==> config.mk <==
export PLATFORM = asap7
export DESIGN_NAME = estacao_reserva_r
export DESIGN_NICKNAME = d
export VERILOG_FILES = /design/src/rtl/estacao_reserva_r_pkg.sv /design/src/rtl/estacao_reserva_r_sel.sv /design/src/rtl/estacao_reserva_r.sv
export SDC_FILE = /design/constraint.sdc
export NUM_CORES = 1
export LEC_CHECK = 0
export ABC_AREA = 1
export BUFFER_PORTS_ARGS = -buffer_cell BUFx2_ASAP7_75t_R
export CORE_ASPECT_RATIO = 1.1
export CORE_MARGIN = 1.2
export CORE_UTILIZATION = 60
export CORNER = BC
export CTS_CLUSTER_SIZE = 30
export DETAILED_ROUTE_END_ITERATION = 16
export GPL_TIMING_DRIVEN = 1
export MAX_ROUTING_LAYER = M5
export PLACE_DENSITY = 0.9
export REMOVE_ABC_BUFFERS = 1
export SLEW_MARGIN = 30
export SYNTH_ARGS = -nofsm -noshare
export SYNTH_HDL_FRONTEND = slang
export SYNTH_HIERARCHICAL = 1
export SYNTH_MINIMUM_KEEP_SIZE = 0
export SYNTH_SLANG_ARGS = --single-unit
==> constraint.sdc <==
# times in ps, capacitances in fF
create_clock -name Clock -period 415 [get_ports Clock]
set_input_delay 41.5 -clock Clock [delete_from_list [all_inputs] [get_ports Clock]]
set_output_delay 41.5 -clock Clock [all_outputs]
set_load 0.5 [all_outputs]
==> src/rtl/estacao_reserva_r_pkg.sv <==
// Shared encodings and helpers for the R-type reservation station.
// OLDEST_FIRST_EN (optional) enables age-ordered dispatch using AGE_W-bit ranks.
package estacao_reserva_r_pkg;

    localparam int DATA_W_DEF = 16;
    localparam int TAG_W_DEF  = 3;
    localparam int TAG_NONE   = 0;
    localparam int AGE_W      = 3;

    typedef enum logic [2:0] {
        UF_ADD = 3'b000,
        UF_SUB = 3'b001,
        UF_SLT = 3'b010,
        UF_CMP = 3'b011,
        UF_BP4 = 3'b100,
        UF_BM4 = 3'b101
    } ufop_e;

    typedef struct packed {
        logic       busy;
        logic [2:0] op;
    } rs_hdr_t;

    // B+4 and B-4 only consume operand B, so a pending Qj must not stall them.
    function automatic logic op_ignores_qj(input logic [2:0] op);
        return (op == UF_BP4) || (op == UF_BM4);
    endfunction

    function automatic logic op_illegal(input logic [2:0] op);
        return op[2] & op[1];
    endfunction

    // Ranks count older busy entries, so a smaller rank is older.
    function automatic logic age_older(input logic [AGE_W-1:0] a, input logic [AGE_W-1:0] b);
        return a < b;
    endfunction

endpackage

==> src/rtl/estacao_reserva_r_sel.sv <==
// Dispatch selector: ready mask (plus ranks when OLDEST_FIRST_EN) to one-hot grant.
// Without OLDEST_FIRST_EN the lowest-index ready entry wins.
module estacao_reserva_r_sel
    import estacao_reserva_r_pkg::*;
#(
    parameter int N = 3
) (
    input  logic [N-1:0]            ready_i,
`ifdef OLDEST_FIRST_EN
    input  logic [N-1:0][AGE_W-1:0] age_i,
`endif
    output logic [N-1:0]            grant_o,
    output logic                    valid_o
);

    assign valid_o = |ready_i;

`ifdef OLDEST_FIRST_EN
    logic             found;
    logic [AGE_W-1:0] best_age;

    always_comb begin
        grant_o  = '0;
        found    = 1'b0;
        best_age = '0;
        for (int i = 0; i < N; i++) begin
            if (ready_i[i] && (!found || age_older(age_i[i], best_age))) begin
                grant_o    = '0;
                grant_o[i] = 1'b1;
                found      = 1'b1;
                best_age   = age_i[i];
            end
        end
    end
`else
    assign grant_o = ready_i & (~ready_i + N'(1));
`endif

endmodule

==> src/rtl/estacao_reserva_r.sv <==
// Reservation station for the combinational R-type unit: issue, CDB snoop, dispatch, result hold.
// OLDEST_FIRST_EN (optional) keeps per-entry age ranks and dispatches the oldest ready entry.
module estacao_reserva_r
    import estacao_reserva_r_pkg::*;
#(
    parameter int NUM_ENTRIES = 3,
    parameter int TAG_W       = TAG_W_DEF,
    parameter int DATA_W      = DATA_W_DEF,
    parameter int RS_BASE_TAG = 1
) (
    input  logic              Clock,
    input  logic              Resetn,
    input  logic              issue_valid,
    output logic              issue_ready,
    input  logic [2:0]        issue_op,
    input  logic [DATA_W-1:0] issue_vj,
    input  logic [DATA_W-1:0] issue_vk,
    input  logic [TAG_W-1:0]  issue_qj,
    input  logic [TAG_W-1:0]  issue_qk,
    output logic [TAG_W-1:0]  issue_tag,
    input  logic              cdb_valid,
    input  logic [TAG_W-1:0]  cdb_tag,
    input  logic [DATA_W-1:0] cdb_data,
    output logic [DATA_W-1:0] fu_A,
    output logic [DATA_W-1:0] fu_B,
    output logic [2:0]        fu_Ufop,
    input  logic [DATA_W-1:0] fu_Q,
    output logic              res_valid,
    output logic [TAG_W-1:0]  res_tag,
    output logic [DATA_W-1:0] res_data,
    input  logic              res_ready,
    output logic [2:0]        busy_count
);

    localparam int IDX_W = $clog2(NUM_ENTRIES);
    localparam logic [TAG_W-1:0] TAG_Z = TAG_W'(TAG_NONE);

    rs_hdr_t           hdr_q [NUM_ENTRIES];
    rs_hdr_t           hdr_d [NUM_ENTRIES];
    logic [DATA_W-1:0] vj_q  [NUM_ENTRIES];
    logic [DATA_W-1:0] vj_d  [NUM_ENTRIES];
    logic [DATA_W-1:0] vk_q  [NUM_ENTRIES];
    logic [DATA_W-1:0] vk_d  [NUM_ENTRIES];
    logic [TAG_W-1:0]  qj_q  [NUM_ENTRIES];
    logic [TAG_W-1:0]  qj_d  [NUM_ENTRIES];
    logic [TAG_W-1:0]  qk_q  [NUM_ENTRIES];
    logic [TAG_W-1:0]  qk_d  [NUM_ENTRIES];
`ifdef OLDEST_FIRST_EN
    logic [NUM_ENTRIES-1:0][AGE_W-1:0] age_q, age_d;
`endif

    logic              res_valid_q, res_valid_d;
    logic [TAG_W-1:0]  res_tag_q, res_tag_d;
    logic [DATA_W-1:0] res_data_q, res_data_d;
    logic [DATA_W-1:0] fu_a_q, fu_a_d;
    logic [DATA_W-1:0] fu_b_q, fu_b_d;
    logic [2:0]        fu_op_q, fu_op_d;

    logic [NUM_ENTRIES-1:0] busy_vec, ready_vec, grant;
    logic                   grant_valid, disp_fire, issue_fire, free_found;
    logic [IDX_W-1:0]       free_idx, grant_idx;
    logic [2:0]             busy_cnt;
    logic                   byp_j, byp_k;
    logic [DATA_W-1:0]      new_vj, new_vk;
    logic [TAG_W-1:0]       new_qj, new_qk;

    always_comb begin
        busy_vec  = '0;
        ready_vec = '0;
        busy_cnt  = '0;
        for (int i = 0; i < NUM_ENTRIES; i++) begin
            busy_vec[i]  = hdr_q[i].busy;
            ready_vec[i] = hdr_q[i].busy && (qk_q[i] == TAG_Z) &&
                           (op_ignores_qj(hdr_q[i].op) || (qj_q[i] == TAG_Z));
            busy_cnt     = busy_cnt + 3'(hdr_q[i].busy);
        end
    end

    always_comb begin
        free_found = 1'b0;
        free_idx   = '0;
        for (int i = NUM_ENTRIES - 1; i >= 0; i--) begin
            if (!busy_vec[i]) begin
                free_found = 1'b1;
                free_idx   = IDX_W'(i);
            end
        end
    end

    estacao_reserva_r_sel #(.N(NUM_ENTRIES)) u_sel (
        .ready_i (ready_vec),
`ifdef OLDEST_FIRST_EN
        .age_i   (age_q),
`endif
        .grant_o (grant),
        .valid_o (grant_valid)
    );

    always_comb begin
        grant_idx = '0;
        for (int i = 0; i < NUM_ENTRIES; i++) begin
            if (grant[i]) grant_idx = IDX_W'(i);
        end
    end

    // issue_ready looks only at registered Busy, so a slot freed by dispatch reopens next cycle.
    assign issue_ready = free_found;
    assign issue_fire  = issue_valid && free_found;
    assign issue_tag   = TAG_W'(RS_BASE_TAG) + TAG_W'(free_idx);
    assign disp_fire   = grant_valid && (!res_valid_q || res_ready);

    assign byp_j  = cdb_valid && (issue_qj != TAG_Z) && (cdb_tag == issue_qj);
    assign byp_k  = cdb_valid && (issue_qk != TAG_Z) && (cdb_tag == issue_qk);
    assign new_vj = byp_j ? cdb_data : issue_vj;
    assign new_vk = byp_k ? cdb_data : issue_vk;
    assign new_qj = byp_j ? TAG_Z : issue_qj;
    assign new_qk = byp_k ? TAG_Z : issue_qk;

    assign fu_A    = disp_fire ? vj_q[grant_idx]     : fu_a_q;
    assign fu_B    = disp_fire ? vk_q[grant_idx]     : fu_b_q;
    assign fu_Ufop = disp_fire ? hdr_q[grant_idx].op : fu_op_q;

    always_comb begin
        for (int i = 0; i < NUM_ENTRIES; i++) begin
            hdr_d[i] = hdr_q[i];
            vj_d[i]  = vj_q[i];
            vk_d[i]  = vk_q[i];
            qj_d[i]  = qj_q[i];
            qk_d[i]  = qk_q[i];
        end
`ifdef OLDEST_FIRST_EN
        age_d = age_q;
`endif
        res_valid_d = res_valid_q;
        res_tag_d   = res_tag_q;
        res_data_d  = res_data_q;
        fu_a_d      = fu_a_q;
        fu_b_d      = fu_b_q;
        fu_op_d     = fu_op_q;

        for (int i = 0; i < NUM_ENTRIES; i++) begin
            if (hdr_q[i].busy && cdb_valid && (cdb_tag != TAG_Z)) begin
                if (qj_q[i] == cdb_tag) begin
                    vj_d[i] = cdb_data;
                    qj_d[i] = TAG_Z;
                end
                if (qk_q[i] == cdb_tag) begin
                    vk_d[i] = cdb_data;
                    qk_d[i] = TAG_Z;
                end
            end
`ifdef OLDEST_FIRST_EN
            // Entries younger than the departing one move up one rank.
            if (disp_fire && (age_q[i] > age_q[grant_idx])) begin
                age_d[i] = age_q[i] - AGE_W'(1);
            end
`endif
            if (disp_fire && grant[i]) begin
                hdr_d[i].busy = 1'b0;
            end
            if (issue_fire && (free_idx == IDX_W'(i))) begin
                hdr_d[i].busy = 1'b1;
                hdr_d[i].op   = issue_op;
                vj_d[i]       = new_vj;
                vk_d[i]       = new_vk;
                qj_d[i]       = new_qj;
                qk_d[i]       = new_qk;
`ifdef OLDEST_FIRST_EN
                age_d[i]      = AGE_W'(busy_cnt) - AGE_W'(disp_fire);
`endif
            end
        end

        if (res_valid_q && res_ready) begin
            res_valid_d = 1'b0;
        end
        if (disp_fire) begin
            res_valid_d = 1'b1;
            res_tag_d   = TAG_W'(RS_BASE_TAG) + TAG_W'(grant_idx);
            res_data_d  = op_illegal(hdr_q[grant_idx].op) ? '0 : fu_Q;
            fu_a_d      = vj_q[grant_idx];
            fu_b_d      = vk_q[grant_idx];
            fu_op_d     = hdr_q[grant_idx].op;
        end
    end

    always_ff @(posedge Clock or negedge Resetn) begin
        if (!Resetn) begin
            for (int i = 0; i < NUM_ENTRIES; i++) begin
                hdr_q[i] <= '0;
                vj_q[i]  <= '0;
                vk_q[i]  <= '0;
                qj_q[i]  <= '0;
                qk_q[i]  <= '0;
            end
`ifdef OLDEST_FIRST_EN
            age_q       <= '0;
`endif
            res_valid_q <= 1'b0;
            res_tag_q   <= '0;
            res_data_q  <= '0;
            fu_a_q      <= '0;
            fu_b_q      <= '0;
            fu_op_q     <= '0;
        end else begin
            hdr_q       <= hdr_d;
            vj_q        <= vj_d;
            vk_q        <= vk_d;
            qj_q        <= qj_d;
            qk_q        <= qk_d;
`ifdef OLDEST_FIRST_EN
            age_q       <= age_d;
`endif
            res_valid_q <= res_valid_d;
            res_tag_q   <= res_tag_d;
            res_data_q  <= res_data_d;
            fu_a_q      <= fu_a_d;
            fu_b_q      <= fu_b_d;
            fu_op_q     <= fu_op_d;
        end
    end

    assign res_valid  = res_valid_q;
    assign res_tag    = res_tag_q;
    assign res_data   = res_data_q;
    assign busy_count = busy_cnt;

endmodule

==> out/metrics.yaml, run 1 <==
clock_tree:
  clk_pin_slew_ps: 16
  cts.path.max_buffers: 2
  cts_tree: "done"
  cts-root-buf: "BUFx4"
  htreeDepth: 4
  clock-sinks: 180
  insertion_delay_ps: 65
  cts-buffers-inserted: 17
timing:
  rsz0062_at_grt: "false"
  max_freq_ghz: 2.46
  finalHoldWorstSlack_ps: 3.21
  worstMarginPinSlew_ps: 202
  setup_viol: 0
  fin_crit_ps: 406
  slew_headroom: 0.369
  finalMaxSlewViolations: 0
  finalClockSkew_ps: 5.46
  final_hold_viol_count: 0
  finalCritPeriodShare: 0.979
synthesis:
  synth_top_cell_by_area: "DFFASRHQNx1"
  yosys.area_share.xor_xnor: 0.0195
  yosysWarnings: 33
  ys_top_cells_by_count: "193 x INVx1, 180 x DFFASRHQNx1, 151 x NAND2x1"
  synth_fa_ha_area_frac: 0.00113
  ys_async_sr_fraction: 1.00
  synth-seq-area-share: 0.377
  synthFlopType: "DFFASRHQNx1"
  synth_cell_type_count: 31
  synth_comb_area_leader: "compound AO/OA/AOI/OAI gates"
  yosys.cell_count.top_type: "INVx1"
  netlist_area_um2: 181
  synth-compound-area-share: 0.291
  postSynthCellCount: 1280
  syn_area_per_cell_um2: 0.141
  synth_top_area_share: 0.377
  ys_ff_latch: 180
  synth_area_leaders: "DFFASRHQNx1 38%, NOR3x1 11%, OAI21x1 9.5%"
  synthSimpleGateAreaFrac: 0.223
cells_and_area:
  drive_above_1_share: 0.200
  finalNetCount: 1671
  utilization: 0.706
  diodes: 0
  fin_area_um2: 207
  syn2layout_area_growth_pct: 14.4
route:
  routed_wl_um: 4560
  vias: 13500
  wl_per_cell_um: 2.63
  drcViolationCount: 0
  viasPerCell: 7.76
  drt-initial-drc-count: 292
  first_pass_iters: 4
  detail-route-antenna-nets: 0
setup_path:
  start_kind: "register"
  r2r_slack_ps: 51
  path_max_fanout: 21
  worstPathRequired_ps: 374
  crit_path_end_kind: "output port"
  path_class: "reg -> out"
  worstPathArrival_ps: 365
die:
  io_pins: 143
  die_h_um: 20.6
  dieArea_um2: 391
  rows: 66
  start_util: 0.617
  core-area_um2: 293
  die_x_um: 19.0
placed_design:
  gp_congestion: 0.650
  port_buffers: 139
  placed_area_um2: 200
  dpl.hpwl_um: 3070
power_and_ir_drop:
  p_leak_nw: 93.4
  power.density_mw_per_mm2: 22500
  vdd_drop_max_v: 0.0105
  finalPower_mw: 4.66
grt:
  grt_pass1_wl_um: 6850
  grt_overflow: 0
  grt_max_degree: 74
  grt_pass1_vias: 12300
  grt_use_total: 0.181
min_path:
  hold_path_class: "in -> reg"
flow_run:
  maxCapViolations: 0
run_status:
  status: "completed"
## repair_timing
action,CTS,global route
gates resized for setup,3,4
gates cloned,1,0
hold endpoints to repair,67,6
endpoints found under the setup margin,35,32
hold buffers,22,2
setup buffers,0,1
pin swaps,1,0
## cells by family (layout without fill, tap and decap cells)
group,count (synthesis),after routing
flops,180,180
xor+xnor,22,22
buf+inv,290,430
simple gates,334,335
fa+ha+maj,1,1
other cells,2,183
compound gates,451,451
## metal layers
metal	track usage	wire, µm
M4	0.0424	744
M2	0.306	1300
M7	-	0
M5	0.0353	163
M6	-	0
M3	0.295	2360
## layout by cell type (no fill, tap or decap), types with 2 or more instances in the layout
master       instances
AOI21x1            144
BUFx6f               9
AO32x1               3
XNOR2x2              4
OAI21x1            148
INVx1              192
OR3x1                2
NOR2x2               3
NAND2x2              9
TIELOx1              3
DFFASRHQNx1        180
NAND2x1            152
INVx5                6
BUFx12               2
BUFx4                2
AND3x1              18
AND2x2               4
BUFx10              18
NOR3x1             129
OA21x2              38
XOR2x2              18
BUFx3               18
INVx4                3
NAND3x2              5
TIEHIx1            180
INVx2                7
INVx3                6
AO21x1              50
BUFx2              163
NOR2x1              12
AOI22x1             66
## path summary, 6_finish.rpt
| path | depth (start not counted) | to | start |
|---|---|---|---|
| worst max-delay path | 11 | fu_Ufop[1] | busy_vec[0] |
| worst min-delay path | 4 | res_data[11] | fu_Q[11] |
| worst max register to register | 12 | res_data[2] | busy_vec[2] |
| worst min register to register | 1 | fu_b_q[11] | fu_b_q[11] |
| max in group asynchronous | 4 | vk_q[29] | Resetn |
| min in group asynchronous | 3 | fu_a_q[8] | Resetn |
## critical path, cell delays in order (launching register included)
cell and delay, ps:
DFFASRHQNx1 49, INVx3 15, AND3x1 22, AND3x1 34, NOR2x2 17, NAND2x2 24, AND2x2 24, INVx3 23
BUFx12f 27, AND2x2 22, AOI21x1 11, BUFx2 17
## area by class of cell
type	count	area [µm²]
clock buffer	21	4.08
clock inverter	11	1.30
fill	1332	86.4
inverter	204	9.17
multi-input combinational	809	96.9
sequential	180	68.2
tap	132	3.85
tie	183	8.00
timing repair buffer	194	15.6
## power breakdown
| group | leakage [nW] | internal [mW] | switching, mW |
|---|---|---|---|
| sequential | 20.7 | 1.12 | 0.181 |
| clock | 4.71 | 0.293 | 0.271 |
| combinational | 68.0 | 1.07 | 1.72 |
| total | 93.4 | 2.49 | 2.17 |
## state kept, by name, indices dropped and copies added (netlist names)
register   cells
res_valid      1
res_data      16
busy_vec       3
qj_q           9
fu_a_q        16
vj_q          48
fu_op_q        3
qk_q           9
vk_q          48
fu_b_q        16
hdr_q          9
res_tag        2
## metrics by stage
step | TNS, ps | std cells | worst slack (ps)
after detailed placement | 0 | 1676 | 56.7
after CTS | 0 | 1731 | 2.50
final | 0 | 1734 | 8.86
after global routing | 0 | 1734 | 1.84
after floorplan | -8182 | 1375 | -116
after global placement | 0 | 1667 | 61.6
Note: power is estimated with default switching activity, not from simulation.
==> run 2: changes to the inputs <==
--- a/config.mk
+++ b/config.mk
@@ -14,6 +14,7 @@
 export CTS_CLUSTER_SIZE = 30
 export DETAILED_ROUTE_END_ITERATION = 16
 export GPL_TIMING_DRIVEN = 1
+export HOLD_SLACK_MARGIN = 8.0
 export MAX_ROUTING_LAYER = M5
 export PLACE_DENSITY = 0.9
 export REMOVE_ABC_BUFFERS = 1
==> run 2 against run 1 <==
Compared with the run above: register-to-register slack worse by 4 ps; wire length is 2.8% higher; via count rose by 2.5%; worst hold slack gained 6.7 ps; worst setup slack got worse by 1.9 ps; non-clock buffer count grew 43; first-iteration DRC count down 3.4%; highest routed layer unchanged.
==> out/metrics.yaml, run 2 (synthesis gave the netlist of run 1 again) <==
timing:
  finalHoldWorstSlack_ps: 9.96  # +6.75 ps
  setup_tns_ps: 0  # unchanged
  fin_crit_ps: 408  # +1.87 ps
  setup_ws_ps: 6.99  # -1.87 ps
  max_freq_ghz: 2.45  # -0.46%
  rsz0062_at_grt: "false"
  finalCritPeriodShare: 0.983  # +0.00452
  final_hold_viol_count: 0  # unchanged
  setup_viol: 0  # unchanged
  worstMarginPinSlew_ps: 204  # +2.00 ps
  finalClockSkew_ps: 5.58  # +0.123 ps
  slew_headroom: 0.362  # -0.00624
  finalMaxSlewViolations: 0  # unchanged
power_and_ir_drop:
  sequentialPowerShare: 0.279  # about the same
  power.switching_mw: 2.19  # +0.81%
  power.density_mw_per_mm2: 22300  # -1.0%
  finalPower_mw: 4.68  # +0.50%
  p_leak_nw: 95.2  # +2.0%
  power.internal_mw: 2.49  # +0.23%
  switching_share: 0.468  # +0.00144
  vdd_drop_max_v: 0.0101  # -4.1%
  clockPowerShare: 0.121  # about the same
  combinationalPowerShare: 0.600  # about the same
cells_and_area:
  final_cell_mix: "206 x BUFx2, 192 x INVx1, 180 x DFFASRHQNx1, 180 x TIEHIx1, 152 x NAND2x1"
  final_common_cell: "BUFx2"
  diodes: 0  # unchanged
  finalNetCount: 1714  # +2.6%
  final_cells: 1777  # +2.5%
  fin_area_um2: 210  # +1.5%
  utilization: 0.716  # +0.0107
  reg_top3: "vj_q: 48 flops, vk_q: 48 flops"
  syn2layout_area_growth_pct: 16.1
  drive_above_1_share: 0.221  # +0.0209
setup_path:
  path_buf_inv: 4  # unchanged
  path_class: "reg -> out"
  path_cells: "INVx3 > AND3x1 > AND3x1 > NOR2x2 > NAND2x2 > AND2x2 > INVx3 > BUFx12f > AND2x2 > AOI21x1 > BUFx2"
  timing.rr.start: "busy_vec[2]"
  crit_path_end_kind: "output port"
  path_max_fanout: 21  # unchanged
  worstPathRequired_ps: 374  # about the same
  cp_slowest_cell: "DFFASRHQNx1"
  worstPathArrival_ps: 367  # +2 ps
  start_kind: "register"
  path_delay_family: "simple AND/OR/NAND/NOR gates"
  startpoint: "busy_vec[0]"
  cp_slowest_stage_delay_ps: 49  # about the same
grt:
  grt_max_degree: 74  # unchanged
  grt_pass1_wl_um: 7020  # +2.4%
  grt_pass1_vias: 12700  # +2.8%
  grt_use_total: 0.186  # +0.00435
  grt_overflow: 0  # unchanged
die:
  io_pins: 143  # unchanged
  start_util: 0.617  # unchanged
  rows: 66  # unchanged
  die_h_um: 20.6  # unchanged
  dieArea_um2: 391  # unchanged
  die_x_um: 19.0  # unchanged
  core-area_um2: 293  # unchanged
clock_tree:
  clock-sinks: 180  # unchanged
  cts_tree: "done"
  cts-root-buf: "BUFx4"
  clk_pin_slew_ps: 15  # about the same
  htreeDepth: 4  # unchanged
  cts.path.max_buffers: 2  # unchanged
  insertion_delay_ps: 66  # about the same
  cts-buffers-inserted: 17  # unchanged
route:
  vias: 13800  # +2.5%
  viasPerCell: 7.76  # about the same
  wl_m4_um: 775  # +4.2%
  detail-route-antenna-nets: 0  # unchanged
  drt-initial-drc-count: 282  # -3.4%
  drcViolationCount: 0  # unchanged
  first_pass_iters: 4  # unchanged
  wl_per_cell_um: 2.64  # +0.30%
  wl_m3_um: 2440  # +3.6%
  routed_wl_um: 4690  # +2.8%
  m2Wirelength_um: 1290  # -0.15%
placed_design:
  dpl.cell_count: 1676  # unchanged
  gp_congestion: 0.650  # unchanged
  dpl.hpwl_um: 3070  # unchanged
  port_buffers: 139  # unchanged
  pre_cts_slack_ps: 56.7  # unchanged
  placed_area_um2: 200  # unchanged
flow_run:
  maxCapViolations: 0  # unchanged
min_path:
  hp-start: "issue_vk[4]"
  hold_path_class: "in -> reg"
run_status:
  status: "completed"
==> run 2: path summary, 6_finish.rpt <==
path,cells after the start,to,slack (ps)
worst max-delay path,11,fu_Ufop[1],7
worst min-delay path,5,vk_q[36],10
worst max register to register,12,res_data[14],47
worst min register to register,1,fu_a_q[5],38
max in group asynchronous,5,vk_q[29],298
min in group asynchronous,4,vj_q[16],21
==> run 2: final cells by class <==
type                       instances  area, µm²
tie                              183       8.00
tap                              132       3.85
sequential                       180       68.2
clock inverter                    11       1.30
timing repair buffer             237       18.7
inverter                         204       9.17
multi-input combinational        809       96.9
clock buffer                      21       4.08
fill                            1297       83.3
==> run 2: timing repair <==
| action | CTS | global route |
|---|---|---|
| pin swaps | 1 | 0 |
| endpoints found under the hold margin | 120 | 1 |
| gates cloned | 1 | 0 |
| setup endpoints to repair | 35 | 34 |
| setup buffers | 0 | 1 |
| gates resized for setup | 3 | 4 |
| hold buffers | 66 | 1 |
==> run 2: power groups by stage <==
stage | clock network (mW) | registers, mW | logic, mW
floorplan | 0 | 1.29 | 2.13
global placement | 0 | 1.31 | 2.68
detailed placement | 0 | 1.31 | 2.74
CTS | 0.562 | 1.30 | 2.76
global route | 0.581 | 1.32 | 2.91
finish | 0.567 | 1.31 | 2.81
==> run 2: layer usage <==
layer  part of all wire  GRT usage  vias to the layer above
M5                0.038     0.0375                        0
M4                 0.17     0.0391                      187
M7                    0          -                        -
M2                 0.28      0.311                     7472
M3                 0.52      0.307                     1373
M6                    0          -                        0
M1                    -          -                     4756
==> run 2: tightest hold or removal path, cell delays in order <==
cell and delay, ps:
BUFx2 11, INVx1 6, AOI21x1 10, OAI21x1 11, NAND2x1 7
==> run 3: changes to the inputs <==
--- a/config.mk
+++ b/config.mk
@@ -9,14 +9,14 @@
 export BUFFER_PORTS_ARGS = -buffer_cell BUFx2_ASAP7_75t_R
 export CORE_ASPECT_RATIO = 1.1
 export CORE_MARGIN = 1.2
-export CORE_UTILIZATION = 60
+export CORE_UTILIZATION = 45
 export CORNER = BC
 export CTS_CLUSTER_SIZE = 30
 export DETAILED_ROUTE_END_ITERATION = 16
 export GPL_TIMING_DRIVEN = 1
 export HOLD_SLACK_MARGIN = 8.0
 export MAX_ROUTING_LAYER = M5
-export PLACE_DENSITY = 0.9
+export PLACE_DENSITY = 0.72
 export REMOVE_ABC_BUFFERS = 1
 export SLEW_MARGIN = 30
 export SYNTH_ARGS = -nofsm -noshare
==> run 3 against run 2 <==
Compared with the run above: final cell count is 4.2% higher; register-to-register slack better by 12 ps; critical path depth is 1 lower; clock-buffer cell count is 1 lower; maximum frequency is 0.36% lower; combinational power hardly changed; largest cell class unchanged; largest power group unchanged.
==> out/metrics.yaml, run 3 (synthesis gave the netlist of run 1 again) <==
run_status:
  status: "completed"
cells_and_area:
  final_cell_mix: "251 x BUFx2, 192 x INVx1, 180 x DFFASRHQNx1, 180 x TIEHIx1, 151 x NAND2x1"
  final_common_cell: "BUFx2"
  fin_area_um2: 215  # +2.2%
  fill_cells: 2051  # +58%
  diodes: 0  # unchanged
  finalNetCount: 1766  # +3.0%
  final_cells: 1851  # +4.2%
  reg_top3: "vj_q: 48 flops, vk_q: 48 flops"
  drive_above_1_share: 0.245  # +0.0245
  syn2layout_area_growth_pct: 18.6
setup_path:
  cp_slowest_stage_delay_ps: 49  # about the same
  crit_path_end_kind: "output port"
  path_max_fanout: 26  # +24%
  path_class: "reg -> out"
  cp_common_cell: "AND3x1"
  cp_slowest_cell: "DFFASRHQNx1"
  start_kind: "register"
  path_cells: "INVx3 > AND3x1 > AND3x1 > NOR3x1 > NOR2x1 > BUFx6f > INVx2 > OA22x2 > AOI22x1 > BUFx2"
  r2r_cells: 12  # unchanged
  worstPathRequired_ps: 374  # about the same
  r2r_slack_ps: 59  # +12 ps
  worstPathArrival_ps: 368  # about the same
placed_design:
  dpl.cell_count: 1704  # +1.7%
  pre_cts_slack_ps: 53.1  # -3.55 ps
  placed_area_um2: 201  # +0.64%
  port_buffers: 139  # unchanged
  gp_congestion: 0.629  # -3.3%
  dpl.hpwl_um: 3270  # +6.4%
power_and_ir_drop:
  p_leak_nw: 98.3  # +3.2%
  combinationalPowerShare: 0.603  # +0.003
  power.internal_mw: 2.53  # +1.4%
  sequentialPowerShare: 0.277  # -0.002
  finalPower_mw: 4.71  # +0.57%
  power.density_mw_per_mm2: 21900  # -1.6%
  power.switching_mw: 2.18  # -0.35%
  vdd_drop_max_v: 0.0104  # +3.1%
  clockPowerShare: 0.121  # about the same
  switching_share: 0.464  # -0.00424
die:
  io_pins: 143  # unchanged
  start_util: 0.457  # -0.160
  core-area_um2: 396  # +35%
  rows: 77  # +17%
  dieArea_um2: 505  # +29%
  die_x_um: 21.5  # +14%
  die_h_um: 23.4  # +14%
timing:
  finalMaxSlewViolations: 0  # unchanged
  worstMarginPinSlew_ps: 214  # +10.1 ps
  finalCritPeriodShare: 0.987  # +0.00357
  finalClockSkew_ps: 4.15  # -1.43 ps
  rsz0062_at_grt: "true"
  setup_viol: 0  # unchanged
  max_freq_ghz: 2.44  # -0.36%
  setup_ws_ps: 5.50  # -1.48 ps
  final_hold_viol_count: 0  # unchanged
  fin_crit_ps: 409  # +1.48 ps
  slew_headroom: 0.331  # -0.0315
  finalHoldWorstSlack_ps: 11.9  # +1.90 ps
clock_tree:
  cts-root-buf: "BUFx4"
  insertion_delay_ps: 66  # about the same
  clk_pin_slew_ps: 14  # -2 ps
  cts_tree: "done"
  htreeDepth: 4  # unchanged
  clock-sinks: 180  # unchanged
  cts-buffers-inserted: 17  # unchanged
  cts.path.max_buffers: 2  # unchanged
route:
  detail-route-antenna-nets: 0  # unchanged
  vias: 13700  # -0.58%
  viasPerCell: 7.41  # -4.6%
  first_pass_iters: 4  # unchanged
  drcViolationCount: 0  # unchanged
  wl_per_cell_um: 2.59  # -1.9%
  routed_wl_um: 4790  # +2.2%
  drt-initial-drc-count: 234  # -17%
grt:
  grt_use_total: 0.151  # -0.0352
  grt_overflow: 0  # unchanged
  grt_max_degree: 63  # -15%
  grt_pass1_vias: 12600  # -0.70%
  grt_pass1_wl_um: 7160  # +2.0%
flow_run:
  maxCapViolations: 0  # unchanged
min_path:
  min_path_cells: 5  # unchanged
  hold_path_class: "in -> reg"
## run 3: cell count changes in the layout (fill, tap and decap cells not counted), sizes merged
cell	delta
NAND2	-1
BUF	+52
INV	+1
## run 3: area by class of cell
type	count	area, µm²	area share
clock buffer	20	4.01	0.0187
clock inverter	12	1.34	0.00625
inverter	204	9.17	0.0427
multi-input combinational	808	96.8	0.451
sequential	180	68.2	0.318
tap	154	4.49	0.0209
tie	183	8.00	0.0373
timing repair buffer	290	22.7	0.106
## run 3: worst paths after layout
| path | from | endpoint |
|---|---|---|
| hold / removal | cdb_data[4] | vk_q[4] |
| min in group asynchronous | Resetn | vk_q[0] |
| setup / recovery | busy_vec[0] | fu_Ufop[0] |
| max in group asynchronous | Resetn | res_data[0] |
| hold reg to reg | fu_a_q[2] | fu_a_q[2] |
| setup reg to reg | busy_vec[2] | res_data[3] |
## run 3: what timing repair did
item                                   CTS  global route
setup endpoints to repair               35            25
endpoints found under the hold margin  181             0
pin swaps                                0             0
setup buffers                            0             2
gates resized for setup                  6             1
hold buffers                           113             0
## run 3: worst max-delay path: cells and delay by family, from the launching register on
| family | cells | cell delay (ps) |
|---|---|---|
| and+or+nand+nor | 4 | 98 |
| DFF | 1 | 49 |
| AOI/OAI and AO/OA | 2 | 40 |
| buffers and inverters | 4 | 88 |
## run 3: routing by layer
layer	track usage	wire length (µm)	vias up
M2	0.272	1680	7700
M3	0.238	2420	1023
M5	0.0296	142	0
M7	-	0	-
M1	-	-	4858
M6	-	0	0
M4	0.0240	557	127
## run 3: power by group through the flow
stage                     clock network, mW  registers (mW)  logic, mW
final                                 0.569            1.30       2.84
after detailed placement                  0            1.32       2.78
after CTS                             0.570            1.30       2.83
after global placement                    0            1.32       2.73
after global routing                  0.589            1.32       2.96
after floorplan                           0            1.29       2.13
## run 3: through the flow
| stage | utilization | TNS (ps) |
|---|---|---|
| after CTS | 0.541 | 0 |
| after global placement | 0.502 | 0 |
| after detailed placement | 0.507 | 0 |
| final | 0.542 | 0 |
| after floorplan | - | -8182 |
| after global routing | 0.542 | -23.8 |
